==> src/rtl/fpu_pkg.sv <==
// Shared definitions for the FPU operation sequencer: opcodes, the sequencer
// state encoding and the quiet-NaN pattern used for error responses.
package fpu_pkg;

  localparam logic [2:0] OP_ADD  = 3'd0;
  localparam logic [2:0] OP_SUB  = 3'd1;
  localparam logic [2:0] OP_MUL  = 3'd2;
  localparam logic [2:0] OP_DIV  = 3'd3;
  localparam logic [2:0] OP_SQRT = 3'd4;

  // Canonical single-precision quiet NaN returned with every error response.
  localparam logic [31:0] FP_QNAN = 32'h7FC0_0000;

  typedef enum logic [1:0] {
    SEQ_IDLE  = 2'd0,
    SEQ_ISSUE = 2'd1,
    SEQ_WAIT  = 2'd2,
    SEQ_RESP  = 2'd3
  } seq_state_t;

endpackage

==> src/rtl/fpu_seq_timeout.sv <==
// WAIT-cycle watchdog for the FPU operation sequencer. Only instantiated when
// FPU_SEQ_TIMEOUT_EN is defined. The counter is cleared while the sequencer is
// about to enter WAIT and counts each WAIT cycle; expired_o is high during the
// TIMEOUT_CYC-th consecutive WAIT cycle.
module fpu_seq_timeout #(
  parameter int TIMEOUT_CYC = 64
) (
  input  logic clk,
  input  logic rst_n,
  input  logic clear_i,
  input  logic count_i,
  output logic expired_o
);

  localparam int              CW   = $clog2(TIMEOUT_CYC + 1);
  localparam logic [CW-1:0]   LAST = CW'(TIMEOUT_CYC - 1);

  logic [CW-1:0] cnt_q;
  logic [CW-1:0] cnt_d;

  // Next count: clear has priority, saturate at the expiry value.
  always_comb begin
    cnt_d = cnt_q;
    if (clear_i) begin
      cnt_d = {CW{1'b0}};
    end else if (count_i && (cnt_q != LAST)) begin
      cnt_d = cnt_q + CW'(1);
    end else begin
      cnt_d = cnt_q;
    end
  end

  // Counter register with synchronous active-low reset.
  always_ff @(posedge clk) begin
    if (!rst_n) begin
      cnt_q <= {CW{1'b0}};
    end else begin
      cnt_q <= cnt_d;
    end
  end

  // cnt_q holds the number of WAIT cycles already completed.
  assign expired_o = count_i && (cnt_q == LAST);

endmodule

==> src/rtl/fpu_op_sequencer.sv <==
// FPU operation sequencer: accepts one request at a time, strobes the selected
// arithmetic unit, waits for its done pulse and returns the result on a
// valid/ready response port. Illegal opcodes return a qNaN error response.
// Optional macro FPU_SEQ_TIMEOUT_EN adds a WAIT watchdog that returns a qNaN
// error after TIMEOUT_CYC WAIT cycles (a done in the same cycle wins).
// All outputs are registered and are derived from the next-state values.
module fpu_op_sequencer
  import fpu_pkg::*;
#(
  parameter int NUM_UNITS   = 5,
  parameter int TIMEOUT_CYC = 64
) (
  input  logic                     clk,
  input  logic                     rst_n,
  input  logic                     req_valid,
  output logic                     req_ready,
  input  logic [2:0]               req_op,
  input  logic [31:0]              req_a,
  input  logic [31:0]              req_b,
  output logic [NUM_UNITS-1:0]     unit_start,
  output logic [31:0]              unit_a,
  output logic [31:0]              unit_b,
  input  logic [NUM_UNITS-1:0]     unit_done,
  input  logic [32*NUM_UNITS-1:0]  unit_result,
  output logic                     rsp_valid,
  input  logic                     rsp_ready,
  output logic [31:0]              rsp_result,
  output logic                     rsp_err
);

  localparam logic [3:0] NUM_UNITS_W = 4'(NUM_UNITS);

  seq_state_t             state_q, state_d;
  logic [2:0]             op_q, op_d;
  logic [31:0]            a_q, a_d;
  logic [31:0]            b_q, b_d;
  logic [31:0]            result_q, result_d;
  logic                   err_q, err_d;
  logic                   ready_q, ready_d;
  logic                   valid_q, valid_d;
  logic [NUM_UNITS-1:0]   start_q, start_d;

  logic                   legal_s;
  logic                   sel_done_s;
  logic [31:0]            sel_result_s;
  logic                   timeout_s;

  assign legal_s = ({1'b0, req_op} < NUM_UNITS_W);

`ifdef FPU_SEQ_TIMEOUT_EN
  fpu_seq_timeout #(
    .TIMEOUT_CYC (TIMEOUT_CYC)
  ) u_timeout (
    .clk       (clk),
    .rst_n     (rst_n),
    .clear_i   (state_q == SEQ_ISSUE),
    .count_i   (state_q == SEQ_WAIT),
    .expired_o (timeout_s)
  );
`else
  assign timeout_s = 1'b0;
`endif

  // Select done and result of the unit addressed by the latched opcode.
  always_comb begin
    sel_done_s   = 1'b0;
    sel_result_s = 32'h0000_0000;
    for (int k = 0; k < NUM_UNITS; k++) begin
      if (op_q == 3'(k)) begin
        sel_done_s   = unit_done[k];
        sel_result_s = unit_result[32*k +: 32];
      end else begin
        sel_done_s   = sel_done_s;
        sel_result_s = sel_result_s;
      end
    end
  end

  // Next-state logic and next values of every registered output.
  always_comb begin
    state_d  = state_q;
    op_d     = op_q;
    a_d      = a_q;
    b_d      = b_q;
    result_d = result_q;
    err_d    = err_q;

    case (state_q)
      SEQ_IDLE: begin
        if (req_valid && ready_q) begin
          op_d = req_op;
          a_d  = req_a;
          b_d  = req_b;
          if (legal_s) begin
            state_d = SEQ_ISSUE;
          end else begin
            state_d  = SEQ_RESP;
            result_d = FP_QNAN;
            err_d    = 1'b1;
          end
        end else begin
          state_d = SEQ_IDLE;
        end
      end
      SEQ_ISSUE: begin
        // Any done seen here is deliberately not captured.
        state_d = SEQ_WAIT;
      end
      SEQ_WAIT: begin
        if (sel_done_s) begin
          state_d  = SEQ_RESP;
          result_d = sel_result_s;
          err_d    = 1'b0;
        end else if (timeout_s) begin
          state_d  = SEQ_RESP;
          result_d = FP_QNAN;
          err_d    = 1'b1;
        end else begin
          state_d = SEQ_WAIT;
        end
      end
      SEQ_RESP: begin
        if (rsp_ready) begin
          state_d = SEQ_IDLE;
        end else begin
          state_d = SEQ_RESP;
        end
      end
      default: begin
        state_d = SEQ_IDLE;
      end
    endcase

    ready_d = (state_d == SEQ_IDLE);
    valid_d = (state_d == SEQ_RESP);
    start_d = {NUM_UNITS{1'b0}};
    for (int k = 0; k < NUM_UNITS; k++) begin
      start_d[k] = (state_d == SEQ_ISSUE) && (op_d == 3'(k));
    end
  end

  // State and output registers with synchronous active-low reset.
  always_ff @(posedge clk) begin
    if (!rst_n) begin
      state_q  <= SEQ_IDLE;
      op_q     <= 3'd0;
      a_q      <= 32'h0000_0000;
      b_q      <= 32'h0000_0000;
      result_q <= 32'h0000_0000;
      err_q    <= 1'b0;
      ready_q  <= 1'b0;
      valid_q  <= 1'b0;
      start_q  <= {NUM_UNITS{1'b0}};
    end else begin
      state_q  <= state_d;
      op_q     <= op_d;
      a_q      <= a_d;
      b_q      <= b_d;
      result_q <= result_d;
      err_q    <= err_d;
      ready_q  <= ready_d;
      valid_q  <= valid_d;
      start_q  <= start_d;
    end
  end

  assign req_ready  = ready_q;
  assign unit_start = start_q;
  assign unit_a     = a_q;
  assign unit_b     = b_q;
  assign rsp_valid  = valid_q;
  assign rsp_result = result_q;
  assign rsp_err    = err_q;

endmodule
==> config.mk <==
export PLATFORM = asap7
export DESIGN_NAME = fpu_op_sequencer
export DESIGN_NICKNAME = d
export VERILOG_FILES = /design/src/rtl/fpu_pkg.sv /design/src/rtl/fpu_seq_timeout.sv /design/src/rtl/fpu_op_sequencer.sv
export SDC_FILE = /design/constraint.sdc
export NUM_CORES = 1
export LEC_CHECK = 0
export BUFFER_PORTS_ARGS = -buffer_cell BUFx2_ASAP7_75t_R
export CELL_PAD_IN_SITES_DETAIL_PLACEMENT = 0
export CELL_PAD_IN_SITES_GLOBAL_PLACEMENT = 1
export CORE_ASPECT_RATIO = 0.9
export CORE_UTILIZATION = 37
export CORNER = TC
export DETAILED_ROUTE_END_ITERATION = 10
export GPL_TIMING_DRIVEN = 1
export PLACE_DENSITY = 0.93
export SYNTH_ARGS = -nofsm -noshare
export SYNTH_HDL_FRONTEND = slang
export SYNTH_HIERARCHICAL = 1
export SYNTH_MINIMUM_KEEP_SIZE = 0
export SYNTH_SLANG_ARGS = --single-unit
==> constraint.sdc <==
# times in ps, capacitances in fF
create_clock -name clk -period 426 [get_ports clk]
set_input_delay 106.5 -clock clk [delete_from_list [all_inputs] [get_ports clk]]
set_output_delay 106.5 -clock clk [all_outputs]
set_load 1 [all_outputs]
==> results of run 1 <==
[worst register-to-register path: cells and delay by family, from the launching register on]
family	cells	stage delay (ps)
buffers and inverters	2	93
DFF	1	78
and+or+nand+nor	2	115
AOI/OAI and AO/OA	2	77
[logic make-up after synthesis]
family          after synthesis  synth area share, %
flops                       109                 37.3
simple gates                222                 23.1
buf+inv                     176                 11.5
compound gates              216                 28.1
[placed cells by master (no fill, tap or decap), types with 2 or more instances in the layout]
cell type / Yosys / final
BUFx2_ASAP7_75t_R: 58 / 339
INVx1_ASAP7_75t_R: 109 / 109
DFFHQNx1_ASAP7_75t_R: 109 / 109
AO21x1_ASAP7_75t_R: 95 / 95
AND3x1_ASAP7_75t_R: 82 / 82
OA211x2_ASAP7_75t_R: 80 / 80
OR2x2_ASAP7_75t_R: 64 / 64
AND2x2_ASAP7_75t_R: 46 / 46
AO222x2_ASAP7_75t_R: 23 / 23
BUFx3_ASAP7_75t_R: 6 / 12
BUFx4_ASAP7_75t_R: 0 / 9
OR3x1_ASAP7_75t_R: 7 / 7
NAND2x1_ASAP7_75t_R: 6 / 6
AND4x1_ASAP7_75t_R: 6 / 6
AO221x1_ASAP7_75t_R: 6 / 6
OR4x1_ASAP7_75t_R: 4 / 4
NOR2x1_ASAP7_75t_R: 4 / 4
OA21x2_ASAP7_75t_R: 3 / 3
AO32x1_ASAP7_75t_R: 3 / 3
AOI21x1_ASAP7_75t_R: 3 / 3
INVx3_ASAP7_75t_R: 2 / 2
OAI21x1_ASAP7_75t_R: 2 / 2
INVx8_ASAP7_75t_R: 0 / 2
INVx5_ASAP7_75t_R: 0 / 2
[per-layer routing]
layer	GRT usage, %	up-vias	wire length (um)
M6	0	0	0
M4	5.11	255	362
M7	0	-	0
M5	6.64	4	317
M3	17.1	660	1030
M1	-	3092	-
M2	23.8	4034	977
[flip-flops by register name, summed over array words and instances, names as in the netlist]
| signal | count |
|---|---|
| rsp_valid | 1 |
| req_ready | 1 |
| state_q | 2 |
| rsp_err | 1 |
| rsp_result | 32 |
| op_q | 3 |
| unit_a | 32 |
| unit_start | 5 |
| unit_b | 32 |
[worst max-delay path by stage]
stage	cells after the start	start	endpoint	slack, ps
after global placement	6	req_valid	unit_a[19]	48
after floorplan	7	req_op[1]	rsp_result[27]	106
after global routing	6	op_q[1]	rsp_result[13]	35
after detailed placement	6	req_valid	unit_a[13]	45
after CTS	6	op_q[1]	rsp_result[13]	55
final	6	op_q[1]	rsp_result[13]	49
[where the power goes]
group / internal, mW / switching, mW / total (mW)
registers: 0.391 / 0.0195 / 0.410
clock network: 0.0543 / 0.116 / 0.170
logic: 0.250 / 0.227 / 0.478
[through the flow]
step / cell area [um^2] / hold WS (ps)
after global routing: 112 / 59.5
after detailed placement: 109 / 74.0
after floorplan: 85.3 / 67.9
after CTS: 112 / 60.7
final: 112 / 63.9
after global placement: 109 / 72.4
[cell type report]
class / instances / area, um^2
inverter: 111 / 4.91
timing repair buffer: 352 / 25.9
clock inverter: 6 / 1.17
sequential: 109 / 31.8
fill: 1243 / 116
tap: 106 / 3.09
multi-input combinational: 438 / 43.7
clock buffer: 10 / 1.04
==> impl.org, run 1 <==
** Floorplan
- Overall die width :: 18.0 um
- DIE AREA :: 295 um^2
- Total I/O pin count :: 340
- The core region is 228 um^2.
- The initial utilization of the core area, before any placement, comes to 37.4%.
- Die H :: 16.4 um
- Cell Rows :: 53

** Yosys
- Counting every instance in the synthesized netlist gives 723.
- The number of nets handed over by synthesis was 959.
- Cell Area, Synth :: 85.3 um^2
- In this run the mean area of a mapped cell was 0.118 um^2.
- Number of distinct library cells after synthesis :: 26
- Cell type with the largest total area after synthesis :: DFFHQNx1_ASAP7_75t_R
- Part of the Yosys area used for sequential elements :: 37.3%
- Synth top area share :: 37.3%
- By area the synthesized netlist is led by DFFHQNx1_ASAP7_75t_R 37%, OA211x2_ASAP7_75t_R 11%, AO21x1_ASAP7_75t_R 9.7%, AND3x1_ASAP7_75t_R 8.4%, OR2x2_ASAP7_75t_R 6.6%.
- Number of synthesized register bits :: 109
- Post-synthesis async set-or-reset flop share :: 0%
- Among all flip-flop cells after synthesis, the most frequent one is DFFHQNx1_ASAP7_75t_R.
- Commonest cells in the synthesized netlist :: 109 x DFFHQNx1_ASAP7_75t_R, 109 x INVx1_ASAP7_75t_R, 95 x AO21x1_ASAP7_75t_R
- For this run, the number of Yosys warnings is 32.

** Route
- Total wire length :: 2.69 mm
- For this run, design rule violations remaining after detail routing come to 0.
- Dividing the detail-routed via count by the number of cells gives 7.11.
- Overall via count from detail_route :: 8045
- The first TritonRoute pass finished after 4 iterations.
- After detailed routing, the average wire length per cell comes to 2.37 um.
- Post-route ant nets :: 0
- DRC marker count from the first detailed-route iteration :: 265

** STA
- Total negative slack :: 0 ps
- Final critical-path setup slack :: 49.4 ps
- Relative slew slack :: 51.3%
- Setup repair after global routing left no endpoint under its margin.
- For the pin with the worst max-slew slack, the measured transition is 156 ps.
- Fin. max-slew vios :: 0
- Final hold violation count :: 0
- Share of the clock period used by the worst path :: 88.4%
- The worst path in the final design needs a cycle of 377 ps, including I/O delays and setup.
- The clock arrives with 6.22 ps of skew.
- For this run, the top clock speed supported by timing is 2660 MHz.
- Count of endpoints failing setup in the final report :: 0

** Global route
- The total overflow left after global routing is 0.
- The first global-routing pass estimated 3.89 mm of wire.
- The via count of the first global-routing pass is 7296.
- Pin count of the biggest net entering global routing :: 64
- Total global-route track usage :: 10.5%

** Clock tree
- The clock drives 109 sinks.
- Clock tree synthesis inserted a total of 9 buffers.
- In this run the clock root is driven by a BUFx4_ASAP7_75t_R.
- The later pin in the worst-skew pair is clocked with a latency of 70 ps.
- Clock-pin transition on the worst setup and hold timing paths :: 34 ps
- Hold_buf cts :: 0
- Count of instances resized after the clock tree is built :: 0
- TritonCTS built the clock tree.
- Setup Buffers After CTS :: 0
- Worst-case clock buffer depth :: 2
- Deepest level of the CTS H-tree :: 3

** Critical path
- Ordered cell list for the critical path :: INVx1, BUFx3, AND3x1, AO222x2, AND3x1, AO21x1
- Type of the worst setup path :: reg -> reg
- On the critical path the largest part of the delay comes from simple AND/OR/NAND/NOR gates.
- Required time of the critical path :: 483 ps
- STA classifies the critical path startpoint as a flop.
- Critical path peak fanout :: 36
- Among the stages of the critical path, the cell type that occurs most often is AND3x1_ASAP7_75t_R.
- STA classifies the critical path endpoint as a flop.
- The critical path contains buffers and inverters numbering 2 combined.
- Endpoint of the worst-slack reg-to-reg timing path :: rsp_result[13]
- Source of the worst register-to-register timing path :: op_q[1]
- Cell with the largest stage delay on the worst path :: AND3x1_ASAP7_75t_R
- Setup slack on the worst flop-to-flop path :: 49 ps
- Maximum cell stage delay along the critical path :: 88 ps
- The number of cells on the worst reg-to-reg path is 6.
- Data arrives at the worst endpoint at 434 ps.

** Placement
- Detailed Place HPWL :: 2.11 mm
- Number of placed instances, taps included :: 1116
- Post-placement setup slack :: 44.7 ps
- Placer's final routability congestion estimate :: 0.575
- Buffers on Ports :: 339

** Outcome
- Run status :: finished clean

** Worst hold path
- For hold timing, the worst endpoint is unit_b[2].
- Startpoint of the most critical hold path :: req_b[2]
- In this run the worst hold path is classified as in -> reg.
- The worst hold path was traced through 2 stages.

** Cells and area
- Once layout is complete, the cells apart from fillers number 1132.
- Measured on the finished design, the core utilization comes to 49.0%.
- In the final layout, the share of cells above drive strength 1 is 57.2%.
- Final net count :: 1257
- Inserted Diodes :: 0
- From synthesis to final layout, the design area changed by 30.8%.

** Power
- PnR Total Power :: 1.06 mW
- Total power density per cell area :: 9480 nW/um^2
- Across the VDD grid, the largest voltage drop is 3.55 mV.
- In this run the static leakage power is 106 nW.

** Job
- Max-capacitance violation count :: 0
Note: power is estimated with default switching activity, not from simulation.
==> run 2: changes to the inputs <==
ABC_AREA = 1   (was default)
CORE_UTILIZATION = 40   (was 37)
PLACE_DENSITY = 0.94   (was 0.93)
SKIP_CTS_REPAIR_TIMING = 1   (was default)
==> impl.org, run 2 <==
** Outcome
- Run status: finished clean (unchanged).

** Route
- The number of routed nets with antenna violations is 0 (unchanged).
- Amount of wire on M3 after detailed routing :: 1.13 mm (was 1.03 mm)
- The detailed router's first-iteration violation count is 170 (was 265).
- First-pass iteration count of the detailed router :: 4 (unchanged)
- The sum of routed wire length over all layers came to 2.71 mm (was 2.69 mm).
- The number of remaining DRC errors is 0 (unchanged).
- Routed wire per std cell :: 2.26 um (was 2.37 um)
- Avg Vias per Cell :: 6.76 (was 7.11)
- The M2 routed wirelength after detailed routing was 987 um (was 977 um).
- The M4 wire length came to 432 um (was 362 um).
- The via count of the routed design came to 8104 (was 8045).

** STA
- The final hold violation count came to 0 (unchanged).
- The final count of pins violating max slew is 0 (unchanged).
- Worst-Margin Slew :: 188 ps (was 156 ps)
- The post-layout minimum cycle time came to 347 ps (was 377 ps).
- The post-layout worst setup margin came to 79.0 ps (was 49.4 ps).
- Worst hold slack across all endpoints :: 64.3 ps (was 63.9 ps)
- F_max :: 2880 MHz (was 2660 MHz)
- The final count of negative-setup-slack endpoints came to 0 (unchanged).
- Share of the clock period used by the worst path :: 81.4% (was 88.4%)
- Worst clock skew on the final layout :: 7.09 ps (was 6.22 ps)
- The setup TNS is 0 ps (unchanged).
- RSZ-0062 raised after global routing: false (unchanged).
- The relative slew slack was 41.3% (was 51.3%).

** Placement
- The detailed-placement wirelength estimate came to 2.11 mm (about the same).
- The standard cell area after detailed placement was 124 um^2 (was 109 um^2).
- Post-placement setup slack :: 52.4 ps (was 44.7 ps)
- Placer's final routability congestion estimate :: 0.574 (was 0.575)
- The number of buffers added on ports is 339 (unchanged).
- The post-placement cell count came to 1183 (was 1116).

** Floorplan
- Core Area :: 245 um^2 (was 228 um^2)
- Die H :: 16.9 um (was 16.4 um)
- Cell Rows :: 55 (was 53)
- Overall die width :: 18.6 um (was 18.0 um)
- The number of I/O pins is 340 (unchanged).
- DIE AREA :: 315 um^2 (was 295 um^2)
- Initial Utilization :: 40.4% (was 37.4%)

** Clock tree
- The count of H-tree levels built during CTS was 3 (unchanged).
- Clock latency on the worst-skew pair :: 71 ps (was 70 ps)
- The post-CTS clock slew at the launch and capture registers of the worst setup and hold paths is 39 ps (was 34 ps).
- Worst-case clock buffer depth :: 2 (unchanged)
- Number of clock sinks :: 109 (unchanged)
- Cts bufs inserted :: 9 (unchanged)
- The clock tree from TritonCTS is done (unchanged).
- Clock tree root buffer cell :: BUFx4_ASAP7_75t_R (unchanged)

** Critical path
- The maximum fanout encountered on the critical timing path is 24 (was 36).
- Top Family by Delay on Critical Path :: buffers and inverters (was simple AND/OR/NAND/NOR gates)
- Most prevalent standard cell on the critical path :: BUFx3_ASAP7_75t_R (was AND3x1_ASAP7_75t_R)
- The total buffers and inverters traversed by the critical path is 3 (was 2).
- Required time of the critical path :: 481 ps (was 483 ps)
- Logic depth of the worst register-to-register path :: 9 (was 6)
- Setup crit start kind :: flop (unchanged)
- Capturing element type of the critical path :: flop (unchanged)
- The instance count on the critical path is 9 (was 6).
- Ordered cell list for the critical path :: BUFx3, NAND2x2, BUFx3, NOR3x1, NOR3x1, AOI21x1, BUFx3, OAI21x1, AOI21x1 (was INVx1, BUFx3, AND3x1, AO222x2, AND3x1, AO21x1)
- The delay of the slowest critical-path stage came to 63 ps (was 88 ps).
- The master of the slowest instance on the critical path was DFFHQNx1_ASAP7_75t_R (was AND3x1_ASAP7_75t_R).
- The kind of critical path is reg -> reg (unchanged).
- CP Data Arrival Time :: 402 ps (was 434 ps)

** Cells and area
- Cell area after layout :: 126 um^2 (was 112 um^2)
- The most common cell after layout, fill and taps aside was BUFx2_ASAP7_75t_R (unchanged).
- Final cell count without fillers :: 1199 (was 1132)
- Leading cell types in the layout, fill and taps excluded :: 340 x BUFx2_ASAP7_75t_R, 155 x INVx1_ASAP7_75t_R, 131 x OA21x2_ASAP7_75t_R (was 339 x BUFx2_ASAP7_75t_R, 109 x INVx1_ASAP7_75t_R, 109 x DFFHQNx1_ASAP7_75t_R)
- The relative area change from synthesis to final layout is 27.4% (was 30.8%).
- Share of cells above drive strength 1 :: 48.7% (was 57.2%)
- Final net count :: 1320 (was 1257)
- The final core utilization came to 51.5% (was 49.0%).
- Inserted Diodes :: 0 (unchanged)

** Yosys
- Number of distinct library cells after synthesis :: 22 (was 26)
- The post-synthesis cell type with the largest combined area was DFFHQNx1_ASAP7_75t_R (unchanged).
- The share of Yosys cell area claimed by the top area cell type is 32.1% (was 37.3%).
- Top FF cell, synth :: DFFHQNx1_ASAP7_75t_R (unchanged)
- Main area contributors after synthesis :: DFFHQNx1_ASAP7_75t_R 32%, OA21x2_ASAP7_75t_R 13%, NOR3x1_ASAP7_75t_R 8.1%, AOI21x1_ASAP7_75t_R 7.8%, NAND3x1_ASAP7_75t_R 7.4% (was DFFHQNx1_ASAP7_75t_R 37%, OA211x2_ASAP7_75t_R 11%, AO21x1_ASAP7_75t_R 9.7%, AND3x1_ASAP7_75t_R 8.4%, OR2x2_ASAP7_75t_R 6.6%)
- Top-count cell post-synth :: INVx1_ASAP7_75t_R
- The netlist area before placement came to 99.1 um^2 (was 85.3 um^2).
- Post-Synthesis Net Count :: 1011 (was 959)
- Number of synthesized register bits :: 109 (unchanged)
- The share of flip-flops with an asynchronous set or reset is 0% (unchanged).
- Gate count after technology mapping :: 775 (was 723)
- Part of the Yosys area used for sequential elements :: 32.1% (was 37.3%)
- Commonest cells in the synthesized netlist :: 158 x INVx1_ASAP7_75t_R, 131 x OA21x2_ASAP7_75t_R, 109 x DFFHQNx1_ASAP7_75t_R (was 109 x DFFHQNx1_ASAP7_75t_R, 109 x INVx1_ASAP7_75t_R, 95 x AO21x1_ASAP7_75t_R)
- The yosys synthesis warning count came to 32 (unchanged).
- Avg Inst Size Synth :: 0.128 um^2 (was 0.118 um^2)

** Power
- The maximum vdd ir drop is 2.76 mV (was 3.55 mV).
- The total power after layout is 0.897 mW (was 1.06 mW).
- The ratio of total power to cell area is 7100 nW/um^2 (was 9480 nW/um^2).
- Static leakage power :: 112 nW (was 106 nW)

** Job
- Max-capacitance violation count :: 0 (unchanged)

** Worst hold path
- The number of stages on the worst hold path is 3 (was 2).
- Worst hold path class :: in -> reg (unchanged)

** Global route
- The via count of the first global-routing pass was 8047 (was 7296).
- Total global-route track usage :: 10.3% (was 10.5%)
- GRT overflow :: 0 (unchanged)
- Pin count of the biggest net entering global routing :: 70 (was 64)
- The first-pass GRT wire length is 4.10 mm (was 3.89 mm).
## run 2: final timing paths
kind                                start       endpoint  slack, ps
worst min-delay path            req_b[24]     unit_b[24]         64
worst max-delay path              op_q[0]  rsp_result[3]         79
worst max register to register    op_q[0]  rsp_result[3]         79
worst min register to register  unit_a[7]      unit_a[7]         66
## run 2: kinds of logic after synthesis
logic type	count (synthesis)	share of synthesized area, %
AO/OA/AOI/OAI	291	34.4
buffers and inverters	222	12.2
flip-flops	109	32.1
AND/OR/NAND/NOR	153	21.3
## run 2: layout make-up
type	count	area, um^2
Fill cell	1343	119
Tap cell	110	3.21
Sequential cell	109	31.8
Multi-Input combinational cell	444	55.2
Timing Repair Buffer	360	26.8
Inverter	160	7.07
Clock buffer	10	0.991
Clock inverter	6	1.15
## run 2: where the power goes
| group | switching (mW) | internal, mW |
|---|---|---|
| Sequential | 0.0114 | 0.362 |
| Clock | 0.118 | 0.0528 |
| Combinational | 0.200 | 0.153 |
| Total | 0.329 | 0.568 |
## run 2: worst reg2reg max path, stage delays in order (launching register included)
cell	delay [ps]
DFFHQNx1_ASAP7_75t_R	63
BUFx3_ASAP7_75t_R	36
NAND2x2_ASAP7_75t_R	21
BUFx3_ASAP7_75t_R	46
NOR3x1_ASAP7_75t_R	24
NOR3x1_ASAP7_75t_R	20
AOI21x1_ASAP7_75t_R	18
BUFx3_ASAP7_75t_R	54
OAI21x1_ASAP7_75t_R	34
AOI21x1_ASAP7_75t_R	15
## run 2: per-layer routing
| metal | track usage [%] | share of wire [%] | up-vias |
|---|---|---|---|
| M1 | - | - | 3192 |
| M2 | 22.8 | 36 | 4152 |
| M3 | 18.4 | 42 | 576 |
| M4 | 6.38 | 16 | 176 |
| M5 | 3.70 | 6.0 | 6 |
| M6 | 0 | 0 | 2 |
| M7 | 0 | 0 | - |
